===== config.mk =====
export PLATFORM = ihp-sg13g2
export DESIGN_NAME = piezo_alert_seq
export DESIGN_NICKNAME = d
export VERILOG_FILES = /design/src/rtl/piezo_pkg.sv /design/src/rtl/piezo_tone_div.sv /design/src/rtl/piezo_alert_seq.sv
export SDC_FILE = /design/constraint.sdc
export NUM_CORES = 1
export LEC_CHECK = 0
export ABC_AREA = 1
export BUFFER_PORTS_ARGS = -buffer_cell sg13g2_buf_4
export CAP_MARGIN = 20
export CORE_ASPECT_RATIO = 1.1
export CORE_MARGIN = 30
export CORE_UTILIZATION = 35
export CTS_CLUSTER_DIAMETER = 200
export DETAILED_ROUTE_END_ITERATION = 10
export GPL_ROUTABILITY_DRIVEN = 0
export GPL_TIMING_DRIVEN = 0
export PLACE_DENSITY = 0.52
export SETUP_SLACK_MARGIN = 0.15
export SYNTH_ARGS = -nofsm -noshare
export SYNTH_HDL_FRONTEND = slang
export SYNTH_SLANG_ARGS = --single-unit

===== constraint.sdc =====
create_clock -name clk -period 7.19 [get_ports clk]
set_clock_uncertainty 0.2 [all_clocks]
set_input_delay 0.3595 -clock clk [delete_from_list [all_inputs] [get_ports clk]]
set_output_delay 0.3595 -clock clk [all_outputs]
set_load 0.05 [all_outputs]

===== src/rtl/piezo_pkg.sv =====
// Shared types and per-alert tone/cadence tables for the piezo alert sequencer.
package piezo_pkg;

  typedef enum logic [1:0] {IDLE, TONE_ON, TONE_OFF} state_t;

  localparam int TICK_CYC_NORM = 1 << 20;
  localparam int TICK_CYC_FAST = 256;
  localparam int FAST_SHIFT    = 8;

  // Indexed by alert number; entries past the defined alerts stay zero.
  localparam int HALF_PER  [8] = '{4096, 16384, 32768, 0, 0, 0, 0, 0};
  localparam int ON_TICKS  [8] = '{2, 3, 4, 0, 0, 0, 0, 0};
  localparam int OFF_TICKS [8] = '{2, 5, 4, 0, 0, 0, 0, 0};

  function automatic int max_half();
    int m = 1;
    for (int i = 0; i < 8; i++) if (HALF_PER[i] > m) m = HALF_PER[i];
    return m;
  endfunction

  function automatic int max_cadence();
    int m = 1;
    for (int i = 0; i < 8; i++) begin
      if (ON_TICKS[i]  > m) m = ON_TICKS[i];
      if (OFF_TICKS[i] > m) m = OFF_TICKS[i];
    end
    return m;
  endfunction

  localparam int HP_W = $clog2(max_half());

endpackage


===== src/rtl/piezo_tone_div.sv =====
// Half-period counter with a complementary, registered toggle pair.
module piezo_tone_div
  import piezo_pkg::*;
#(
  parameter int W = HP_W
) (
  input  logic         clk,
  input  logic         rst_n,
  input  logic         clr,
  input  logic         en,
  input  logic [W-1:0] hp_last,
  output logic         piezo,
  output logic         piezo_n
);

  logic [W-1:0] cnt;

  // clr starts a fresh phase with piezo high; !en parks both drives low.
  always_ff @(posedge clk or negedge rst_n) begin
    if (!rst_n) begin
      cnt     <= '0;
      piezo   <= 1'b0;
      piezo_n <= 1'b0;
    end else if (clr) begin
      cnt     <= '0;
      piezo   <= 1'b1;
      piezo_n <= 1'b0;
    end else if (!en) begin
      cnt     <= '0;
      piezo   <= 1'b0;
      piezo_n <= 1'b0;
    end else if (cnt == hp_last) begin
      cnt     <= '0;
      piezo   <= ~piezo;
      piezo_n <= ~piezo_n;
    end else begin
      cnt <= cnt + 1'b1;
    end
  end

endmodule


===== src/rtl/piezo_alert_seq.sv =====
// Prioritised piezo alert sequencer: arbitration, ON/OFF cadence and steer-enable timer.
module piezo_alert_seq
  import piezo_pkg::*;
#(
  parameter int NUM_ALERTS     = 3,
  parameter bit fast_sim       = 1'b0,
  parameter int TMR_FULL_TICKS = 64
) (
  input  logic                  clk,
  input  logic                  rst_n,
  input  logic [NUM_ALERTS-1:0] alert_req,
  input  logic                  steer_en_clr_tmr,
  output logic                  piezo,
  output logic                  piezo_n,
  output logic [2:0]            active_alert,
  output logic                  active_vld,
  output logic                  steer_en_tmr_full
);

  localparam int TICK_CYC = fast_sim ? TICK_CYC_FAST : TICK_CYC_NORM;
  localparam int TK_W     = $clog2(TICK_CYC_NORM);
  localparam int PH_W     = $clog2(max_cadence() * TICK_CYC_NORM);
  localparam int TM_W     = $clog2(TMR_FULL_TICKS + 1);

  state_t           state, state_d;
  logic [2:0]       act, act_d, lowest;
  logic [7:0]       req8;
  logic             any_req, start, ph_clr, tick;
  logic [PH_W-1:0]  phase, on_last, off_last;
  logic [HP_W-1:0]  hp_last;
  logic [TK_W-1:0]  pre;
  logic [TM_W-1:0]  tmr;

  always_comb begin
    req8 = '0;
    req8[NUM_ALERTS-1:0] = alert_req;
  end

  assign any_req = |alert_req;

  always_comb begin
    lowest = '0;
    for (int i = 7; i >= 0; i--) if (req8[i]) lowest = 3'(i);
  end

  assign on_last  = PH_W'(ON_TICKS[act]  * TICK_CYC - 1);
  assign off_last = PH_W'(OFF_TICKS[act] * TICK_CYC - 1);
  assign hp_last  = HP_W'((fast_sim ? (HALF_PER[act] >> FAST_SHIFT) : HALF_PER[act]) - 1);

  // While sounding, any change of the winning index (preemption or the
  // active request dropping) restarts the tone with the new winner.
  always_comb begin
    state_d = state;
    act_d   = act;
    start   = 1'b0;
    ph_clr  = 1'b0;
    if (state == IDLE) begin
      if (any_req) begin
        state_d = TONE_ON;
        act_d   = lowest;
        start   = 1'b1;
      end
    end else if (!any_req) begin
      state_d = IDLE;
      act_d   = '0;
    end else if (lowest != act) begin
      state_d = TONE_ON;
      act_d   = lowest;
      start   = 1'b1;
    end else if (state == TONE_ON && phase == on_last) begin
      state_d = TONE_OFF;
      ph_clr  = 1'b1;
    end else if (state == TONE_OFF && phase == off_last) begin
      state_d = TONE_ON;
      start   = 1'b1;
    end
  end

  always_ff @(posedge clk or negedge rst_n) begin
    if (!rst_n) begin
      state <= IDLE;
      act   <= '0;
      phase <= '0;
    end else begin
      state <= state_d;
      act   <= act_d;
      phase <= (start || ph_clr || state_d == IDLE) ? '0 : phase + 1'b1;
    end
  end

  assign tick = (pre == TK_W'(TICK_CYC - 1));

  always_ff @(posedge clk or negedge rst_n) begin
    if (!rst_n)    pre <= '0;
    else if (tick) pre <= '0;
    else           pre <= pre + 1'b1;
  end

  always_ff @(posedge clk or negedge rst_n) begin
    if (!rst_n)                                         tmr <= '0;
    else if (steer_en_clr_tmr && !any_req)              tmr <= '0;
    else if (tick && tmr != TM_W'(TMR_FULL_TICKS))      tmr <= tmr + 1'b1;
  end

  assign steer_en_tmr_full = (tmr == TM_W'(TMR_FULL_TICKS));
  assign active_alert      = act;
  assign active_vld        = (state != IDLE);

  piezo_tone_div #(.W(HP_W)) u_tone (
    .clk     (clk),
    .rst_n   (rst_n),
    .clr     (start),
    .en      (state_d == TONE_ON),
    .hp_last (hp_last),
    .piezo   (piezo),
    .piezo_n (piezo_n)
  );

endmodule


==> reports/results.txt, run 1 <==
Status = complete, but fails checks
Failing checks = fanout limit
PwrDens = 142 nW/um^2
N_taps = 0
HP Start = alert_req[2]
Cell count after synthesis = 351
Final setup viols = 0
Top cells by area, synth = dfrbpq_1 58%, nor2_1 6.5%, nor3_1 4.8%
Max-slew violations = 0
Hold Path Class = input pin to flip-flop
First-pass GRT wire length = 13300 um
Max-fanout violation count = 1
Num ports = 13
Buffers added on ports = 11
Setup TNS = 0 ns
Total number of yosys warnings = 1
Setup WS pre-CTS = 4.36 ns
Initial Util = 35.6%
Hold endpoint = active_alert[1]$_DFFE_PN0P_
Yosys top cell area share = 57.6%
Setup Crit Path Kind = flip-flop to flip-flop
Leak = 671 nW
Root Buffer = buf_4
Skew-Pair Late Insertion Delay = 0.33 ns
RR Endpoint = u_tone.cnt[13]$_DFF_PN0_
RSZ-0062 raised after global routing = false
Sequential area share after synthesis = 57.6%
Max Cap Viol = 0
Post-route ant nets = 0
Post-Syn Area = 6040 sq um
WL per Instance = 19.5 um
Drt pass-1 iters = 4
Synth top cells by count = 71 x dfrbpq_1, 54 x nor2_1, 50 x inv_1
Core ar. = 17000 sq um
Worst-margin pin slew = 0.256 ns
Family with the most delay on the worst path = simple AND/OR/NAND/NOR gates
WL Metal3 = 3460 um
Data required time of the worst path = 7.18 ns
Clk pin slew, worst setup/hold paths = 0.03 ns
Reg2Reg Depth = 16
Critical R2R Launch = phase[0]$_DFF_PN0_
Via count = 2221
Post-DP HPWL = 5880 um
Fraction of layout cells with a size suffix above 1 = 16.4%
Synthesis-to-finish area growth = 11.6%
Minimum clock period = 2.81 ns
Clock sink total = 71
Wl on Metal2 = 4300 um
Crit path launch type = flip-flop
Initial DRC count = 46
Worst-path cell chain = nand2_2 -> nor3_2 -> nand4_1 -> nor3_2 -> nand4_1 -> nor3_2 -> nand4_1 -> nor3_2 -> nand3_1 -> nand3_1 -> nand2_2 -> a21oi_2 -> nand2_2 -> buf_8 -> buf_1 -> nor3_2
Die area = 36600 sq um
PnR worst setup slack = 4.38 ns
Reg2reg setup slack = 4.38 ns
Critical path fanouts, max = 8
Hold path depth = 3
Global Route Usage Sum = 3.17%
Hold Buf Count CTS = 0
Fmax = 356 MHz
Total CTS buffers = 17
Peak per-stage delay on the critical path = 0.22 ns
Global route overflow = 0
Total routed wirelength = 7830 um
Vias in the first global route = 2318
Arr. time, crit path = 2.80 ns
FF+latch count, synth = 71
Htree depth = 4
Number of antenna diodes = 0
Initial antenna violation count = 0
# nets final = 401
Final hold viol count = 0
Average cell area after synthesis = 17.2 sq um
CTS tree = built
Yosys top cell by area = dfrbpq_1
Die Span Y = 198 um
Final period utilization = 39.0%
Post_cts resized = 0
CP most frequent cell = nor3_2
Main synth FF type = dfrbpq_1
Setup repair bufs after CTS = 0
Clock Tree Buf Depth = 2
Syn_nets = 357
Metal4 wire length = 65 um
Vias per cell = 5.52
# rows = 36
Peak supply drop = 0.00454 V
Top-count cell post-synth = dfrbpq_1
Largest net degree at the start of global routing = 17
Setup crit end kind = flip-flop
Die width = 185 um
CP max-delay cell = nand4_1
Max_slew headroom = 89.8%
Yosys cell types = 26
Drt drc = 0
WP buf/inv = 2
==> state kept, by name, indices dropped and copies added, names as in the netlist <==
register / cells
u_tone.cnt: 15
state: 2
phase: 23
active_alert: 2
pre: 20
u_tone.piezo: 1
u_tone.piezo_n: 1
tmr: 7
==> through the flow <==
stage | total power (W) | instance area (sq um) | utilization [%] | hold slack (ns) | instances
floorplan | 0.000650 | 6040 | - | 0.0441 | 351
global route | 0.000999 | 6740 | 39.7 | 0.0306 | 402
detailed placement | 0.000691 | 6300 | 37.1 | 0.0558 | 376
global placement | 0.000685 | 6200 | 36.5 | 0.0563 | 362
CTS | 0.000970 | 6740 | 39.7 | 0.0292 | 402
finish | 0.000959 | 6740 | 39.7 | 0.0418 | 402
==> placed cells by master, fill, tap and decap left out <==
cell	Yosys	final
nand2b_1	2	2
a21oi_1	4	4
nor2b_2	10	10
a21oi_2	2	2
nand3b_1	1	1
and2_1	1	1
or2_2	1	1
nor4_1	1	1
nand2_1	38	38
nand3_1	9	9
nor2b_1	2	2
xor2_1	12	12
buf_1	3	17
buf_4	0	12
a21o_1	1	1
tielo	1	1
nor3_2	14	14
o21ai_1	5	5
nor2_1	54	54
buf_8	1	17
mux2_1	1	1
dfrbpq_1	71	71
xnor2_1	18	18
nor3_1	32	32
nand4_1	7	7
inv_1	50	59
nand2_2	10	10
==> power by group <==
part	total, W	switching, W	internal (W)
clock	0.000276	0.000104	0.000171
combinational	0.000114	0.0000727	0.0000412
sequential	0.000570	0.0000122	0.000558
total	0.000959	0.000189	0.000770
==> logic make-up (layout without fill, tap and decap cells) <==
family | Yosys count | count (layout) | synth area share [%]
compound gates | 12 | 12 | 2.04
xor+xnor | 30 | 30 | 7.21
buf+inv | 54 | 105 | 5.26
flops | 71 | 71 | 57.6
mux | 1 | 1 | 0.300
other cells | 1 | 1 | 0.120
simple gates | 182 | 182 | 27.5
==> final cells by class <==
class                           count  area (sq um)
Inverter                           50           272
Fill cell                        1056         10200
Multi-Input combinational cell    225          2240
Clock inverter                      9          49.0
Buffer                              4          45.4
Tie cell                            1          7.26
Timing Repair Buffer               25           261
Clock buffer                       17           392
Sequential cell                    71          3480
==> worst register-to-register path, stage delays in order, from the launching register on <==
cell	delay [ns]
dfrbpq_1	0.21
nand2_2	0.08
nor3_2	0.13
nand4_1	0.21
nor3_2	0.16
nand4_1	0.22
nor3_2	0.19
nand4_1	0.20
nor3_2	0.17
nand3_1	0.16
nand3_1	0.08
nand2_2	0.07
a21oi_2	0.08
nand2_2	0.11
buf_8	0.11
buf_1	0.19
nor3_2	0.10
==> routing by layer <==
layer / global-route usage [%] / vias up / part of all wire [%]
Metal1: - / 1258 / -
Metal2: 7.55 / 955 / 55
Metal3: 5.33 / 8 / 44
Metal4: 0 / 0 / 0.83
Metal5: 0 / - / 0
==> worst max path at each step <==
stage / from / to / slack [ns] / cells after the start
final: phase[0]$_DFF_PN0_ / u_tone.cnt[13]$_DFF_PN0_ / 4.38 / 16
after CTS: phase[0]$_DFF_PN0_ / u_tone.cnt[9]$_DFF_PN0_ / 4.35 / 16
after detailed placement: phase[0]$_DFF_PN0_ / u_tone.cnt[13]$_DFF_PN0_ / 4.36 / 16
after global placement: phase[0]$_DFF_PN0_ / u_tone.cnt[9]$_DFF_PN0_ / 4.60 / 15
after floorplan: pre[0]$_DFF_PN0_ / tmr[6]$_DFFE_PN0P_ / 4.88 / 24
after global routing: phase[0]$_DFF_PN0_ / u_tone.cnt[9]$_DFF_PN0_ / 4.04 / 16
Power figures use the tool's default switching activity.
==> run 2, diff against run 1 <==
- PLACE_DENSITY: 0.52 -> 0.53
- clock period: 7.19 -> 2.5 ns (I/O delays scaled with it)
==> reports/results.txt, run 2 (synthesis gave the netlist of run 1 again) <==
RSZ-0062 raised after global routing = true
Die area = 36600 sq um
Post-route ant nets = 0
CTS tree = built
Leak = 586 nW
Initial Util = 35.6%
Skew-Pair Late Insertion Delay = 0.33 ns
Max-fanout violation count = 1
Die Span Y = 198 um
Global Route Usage Sum = 4.05%
Status = complete, but fails checks
First-pass GRT wire length = 17300 um
Setup Crit Path Kind = flip-flop to flip-flop
Max_slew headroom = 88.2%
Global route overflow = 0
Vias in the first global route = 2885
FF/Latch Area = 3490 sq um
Peak supply drop = 0.00489 V
Drt drc = 0
CP most frequent cell = buf_1
Vias per cell = 5.36
Reg2Reg Depth = 29
Largest net degree at the start of global routing = 17
Max Cap Viol = 0
Commonest non-fill, non-tap cells in the layout = 111 x buf_1, 65 x dfrbpq_1, 44 x nor2_1
CP max-delay cell = dfrbpq_2
Total routed wirelength = 11300 um
Initial DRC count = 138
Core ar. = 17000 sq um
Setup crit end kind = flip-flop
Final setup viols = 15
Drt pass-1 iters = 4
Max reg flops = 23
WL Metal3 = 4220 um
PnR worst setup slack = -0.129 ns
Total CTS buffers = 17
Peak per-stage delay on the critical path = 0.19 ns
GR peak layer = Metal2
Reg with most FFs = phase
Metal4 usage = 0.241%
Most common cell after layout, fill and taps aside = buf_1
Root Buffer = buf_4
Metal2 Usage GRT = 10.5%
Htree depth = 4
N_taps = 0
Hold_ws = 0.0717 ns
PwrDens = 362 nW/um^2
Via count = 2924
Design Area, Final = 8670 sq um
Metal3 GRT Util = 5.95%
Clock Tree Buf Depth = 2
Die width = 185 um
Number of antenna diodes = 0
Crit path launch type = flip-flop
Worst-margin pin slew = 0.296 ns
Initial antenna violation count = 0
WL per Instance = 20.8 um
Final period utilization = 105%
Minimum clock period = 2.63 ns
Dpl cell area = 6310 sq um
# nets final = 545
Buffers added on ports = 11
Fmax = 380 MHz
Clk pin slew, worst setup/hold paths = 0.03 ns
Failing checks = fanout limit, setup timing
Metal4 wire length = 499 um
Max-slew violations = 0
Arr. time, crit path = 2.63 ns
Num ports = 13
Clock sink total = 71
Wl on Metal2 = 6630 um
Largest registers = phase (23), pre (20), u_tone.cnt (15)
Post-DP HPWL = 5940 um
Critical path fanouts, max = 2
Setup WS pre-CTS = -0.362 ns
Fraction of layout cells with a size suffix above 1 = 34.1%
# rows = 36
Multi-input gate area = 2530 sq um
Hold path depth = 1
Final hold viol count = 0
Data required time of the worst path = 2.50 ns
Filler instances = 927
Synthesis-to-finish area growth = 43.6%
Hold Path Class = flip-flop to flip-flop
## run 2: worst paths after layout
| kind | slack (ns) | end | startpoint |
|---|---|---|---|
| setup / recovery | -0.13 | phase[9]$_DFF_PN0_ | phase[0]$_DFF_PN0_ |
| hold / removal | 0.07 | u_tone.cnt[0]$_DFF_PN0_ | u_tone.cnt[0]$_DFF_PN0_ |
| setup reg to reg | -0.13 | phase[9]$_DFF_PN0_ | phase[0]$_DFF_PN0_ |
| hold reg to reg | 0.07 | u_tone.cnt[0]$_DFF_PN0_ | u_tone.cnt[0]$_DFF_PN0_ |
| max in group asynchronous | 1.60 | pre[17]$_DFF_PN0_ | rst_n |
| min in group asynchronous | 0.12 | u_tone.piezo_n$_DFFE_PN0P_ | rst_n |
## run 2: metrics by stage
step | total power, W | utilization [%] | setup TNS [ns] | instances
after CTS | 0.00301 | 47.3 | -0.132 | 519
after global placement | 0.00197 | 36.5 | -2.73 | 362
final | 0.00314 | 51.1 | -0.854 | 546
after detailed placement | 0.00199 | 37.1 | -6.57 | 377
after floorplan | 0.00187 | - | 0 | 351
after global routing | 0.00324 | 51.1 | -4.80 | 546
## run 2: report_power, final
group          internal [W]  total [W]  switching, W
Sequential          0.00161    0.00164     0.0000352
Combinational      0.000374   0.000680      0.000306
Clock              0.000492   0.000813      0.000320
Total               0.00247    0.00314      0.000661
## run 2: final cells by class
cell class	instances	area share (%)
flip-flops and latches	71	40.2
multi-input cells	225	29.2
repair buffers	169	20.7
clock buffers	17	4.52
inverters	50	3.47
plain buffers	4	1.15
clock inverters	9	0.565
tie cells	1	0.0837
## run 2: worst max-delay path: cells and delay by family (launching register included)
family                 cells  cell delay, ns
buffers and inverters     23            1.54
AND/OR/NAND/NOR            6            0.57
flip-flops                 1            0.19
## run 2: repair_timing
action | CTS | global route
setup endpoints to repair | 44 | 47
setup buffers | 110 | 27
gates resized for setup | 65 | 75
hold endpoints to repair | 9 | 0
pin swaps | 21 | 26
hold buffers | 6 | 0
## run 2: per-layer routing
| layer | part of all wire (%) | vias up |
|---|---|---|
| Metal1 | - | 1552 |
| Metal2 | 58 | 1296 |
| Metal3 | 37 | 76 |
| Metal4 | 4.4 | 0 |
| Metal5 | 0 | - |
==> run 3, diff against run 2 <==
- CELL_PAD_IN_SITES_DETAIL_PLACEMENT: default -> 0
- CELL_PAD_IN_SITES_GLOBAL_PLACEMENT: default -> 2
- PLACE_DENSITY: 0.53 -> 0.72
==> reports/results.txt, run 3 (synthesis gave the netlist of run 1 again) <==
Clk pin slew, worst setup/hold paths = 0.03 ns
N_taps = 0
Critical R2R Launch = phase[1]$_DFF_PN0_
Initial antenna violation count = 0
NetSw = 0.000645 W
Htree depth = 4
Max-fanout violation count = 1
Arr. time, crit path = 2.77 ns
Post-DP HPWL = 6200 um
Tot Pwr = 0.00310 W
Hold path depth = 6
Worst-margin pin slew = 0.265 ns
Reg with most FFs = phase
Final setup viols = 27
Reg2reg setup slack = -0.26 ns
Max_slew headroom = 89.4%
Clock sink total = 71
Fmax = 363 MHz
Largest registers = phase (23), pre (20), u_tone.cnt (15)
Most common cell after layout, fill and taps aside = buf_1
Crit path launch type = flip-flop
Initial Util = 35.6%
Reg2Reg Depth = 33
Setup Crit Path Kind = flip-flop to flip-flop
Leak = 576 nW
Metal4 wire length = 186 um
Drt drc = 0
Post-route ant nets = 0
Die width = 185 um
Clock network fraction of total power = 26.1%
Critical path fanouts, max = 2
Max-slew violations = 0
Dpl cell area = 6320 sq um
Vias in the first global route = 2828
# rows = 36
Number of antenna diodes = 0
Vias per cell = 5.14
Die area = 36600 sq um
Setup WS pre-CTS = -0.360 ns
PwrDens = 359 nW/um^2
Hold endpoint = tmr[3]$_DFFE_PN0P_
# nets final = 557
Util after Layout = 50.9%
Final hold viol count = 0
RSZ-0062 raised after global routing = true
Core ar. = 17000 sq um
RR Endpoint = phase[8]$_DFF_PN0_
Switching part of the total power = 20.8%
Global route overflow = 0
Seq pwr share = 53.2%
Peak supply drop = 0.00384 V
Total CTS buffers = 17
Multi-input gate area = 2540 sq um
CP most frequent cell = buf_1
Max Cap Viol = 0
PnR worst setup slack = -0.256 ns
Largest net degree at the start of global routing = 17
Minimum clock period = 2.76 ns
First-pass GRT wire length = 16900 um
WL per Instance = 20.1 um
Drt pass-1 iters = 4
Num ports = 13
Fraction of layout cells with a size suffix above 1 = 31.9%
Filler instances = 978
Max reg flops = 23
CTS tree = built
Design Area, Final = 8640 sq um
Failing checks = fanout limit, setup timing
CP max-delay cell = dfrbpq_2
Clock Tree Buf Depth = 2
Via count = 2870
Initial DRC count = 112
Data required time of the worst path = 2.51 ns
Internal = 0.00245 W
Hold Path Class = input pin to flip-flop
Peak per-stage delay on the critical path = 0.19 ns
Skew-Pair Late Insertion Delay = 0.34 ns
WL Metal3 = 4210 um
Commonest non-fill, non-tap cells in the layout = 129 x buf_1, 65 x dfrbpq_1, 45 x inv_1
Final period utilization = 110%
Synthesis-to-finish area growth = 43.0%
HP Start = alert_req[1]
Buffers added on ports = 11
Setup crit end kind = flip-flop
Status = complete, but fails checks
Wl on Metal2 = 6840 um
Logic pwr share = 20.7%
Global Route Usage Sum = 4.03%
Total routed wirelength = 11200 um
Root Buffer = buf_4
Die Span Y = 198 um
FF/Latch Area = 3490 sq um
==> run 3: area by class of cell <==
type	count	area share, %
buffer	4	1.16
clock buffer	17	4.54
clock inverter	9	0.567
inverter	50	3.53
multi-input combinational	225	29.4
sequential	71	40.4
tie	1	0.0840
timing repair buffer	181	20.4
==> run 3: what timing repair did <==
item,CTS,global route
hold endpoints to repair,7,0
resized for setup,77,53
endpoints found under the setup margin,45,46
hold buffers,6,0
setup buffers,103,45
pin swaps,30,27
==> run 3: routing by layer <==
| layer | track usage (%) | part of all wire [%] | vias to the layer above |
|---|---|---|---|
| Metal1 | - | - | 1584 |
| Metal3 | 6.15 | 37 | 32 |
| Metal2 | 10.4 | 61 | 1254 |
| Metal5 | 0 | 0 | - |
| Metal4 | 0.0601 | 1.7 | 0 |
==> run 3: power groups by stage <==
stage,clock [W],sequential [W],combinational [W]
2_1_floorplan,0,0.00168,0.000189
3_3_place_gp,0,0.00166,0.000320
3_5_place_dp,0,0.00166,0.000334
4_1_cts,0.000827,0.00165,0.000535
5_1_grt,0.000873,0.00165,0.000686
6_report,0.000809,0.00165,0.000642
==> run 3: worst max-delay path by stage <==
| stage | startpoint | to |
|---|---|---|
| floorplan | pre[0]$_DFF_PN0_ | tmr[6]$_DFFE_PN0P_ |
| detailed placement | phase[0]$_DFF_PN0_ | u_tone.cnt[9]$_DFF_PN0_ |
| global placement | phase[0]$_DFF_PN0_ | u_tone.cnt[8]$_DFF_PN0_ |
| global route | phase[1]$_DFF_PN0_ | phase[8]$_DFF_PN0_ |
| CTS | phase[0]$_DFF_PN0_ | phase[8]$_DFF_PN0_ |
| finish | phase[1]$_DFF_PN0_ | phase[8]$_DFF_PN0_ |
==> run 3: critical path: cells and delay by family, from the launching register on <==
kind                   cells  cell delay, ns
buffers and inverters     27            1.71
AND/OR/NAND/NOR            6            0.48
flip-flops                 1            0.19
==> run 3: through the flow <==
stage	instances	hold slack (ns)	setup TNS, ns
global placement	362	0.0601	-3.62
detailed placement	378	0.0566	-6.55
global route	558	0.0533	-8.16
floorplan	351	0.0220	0
finish	558	0.0319	-2.40
CTS	513	0.0266	-0.133
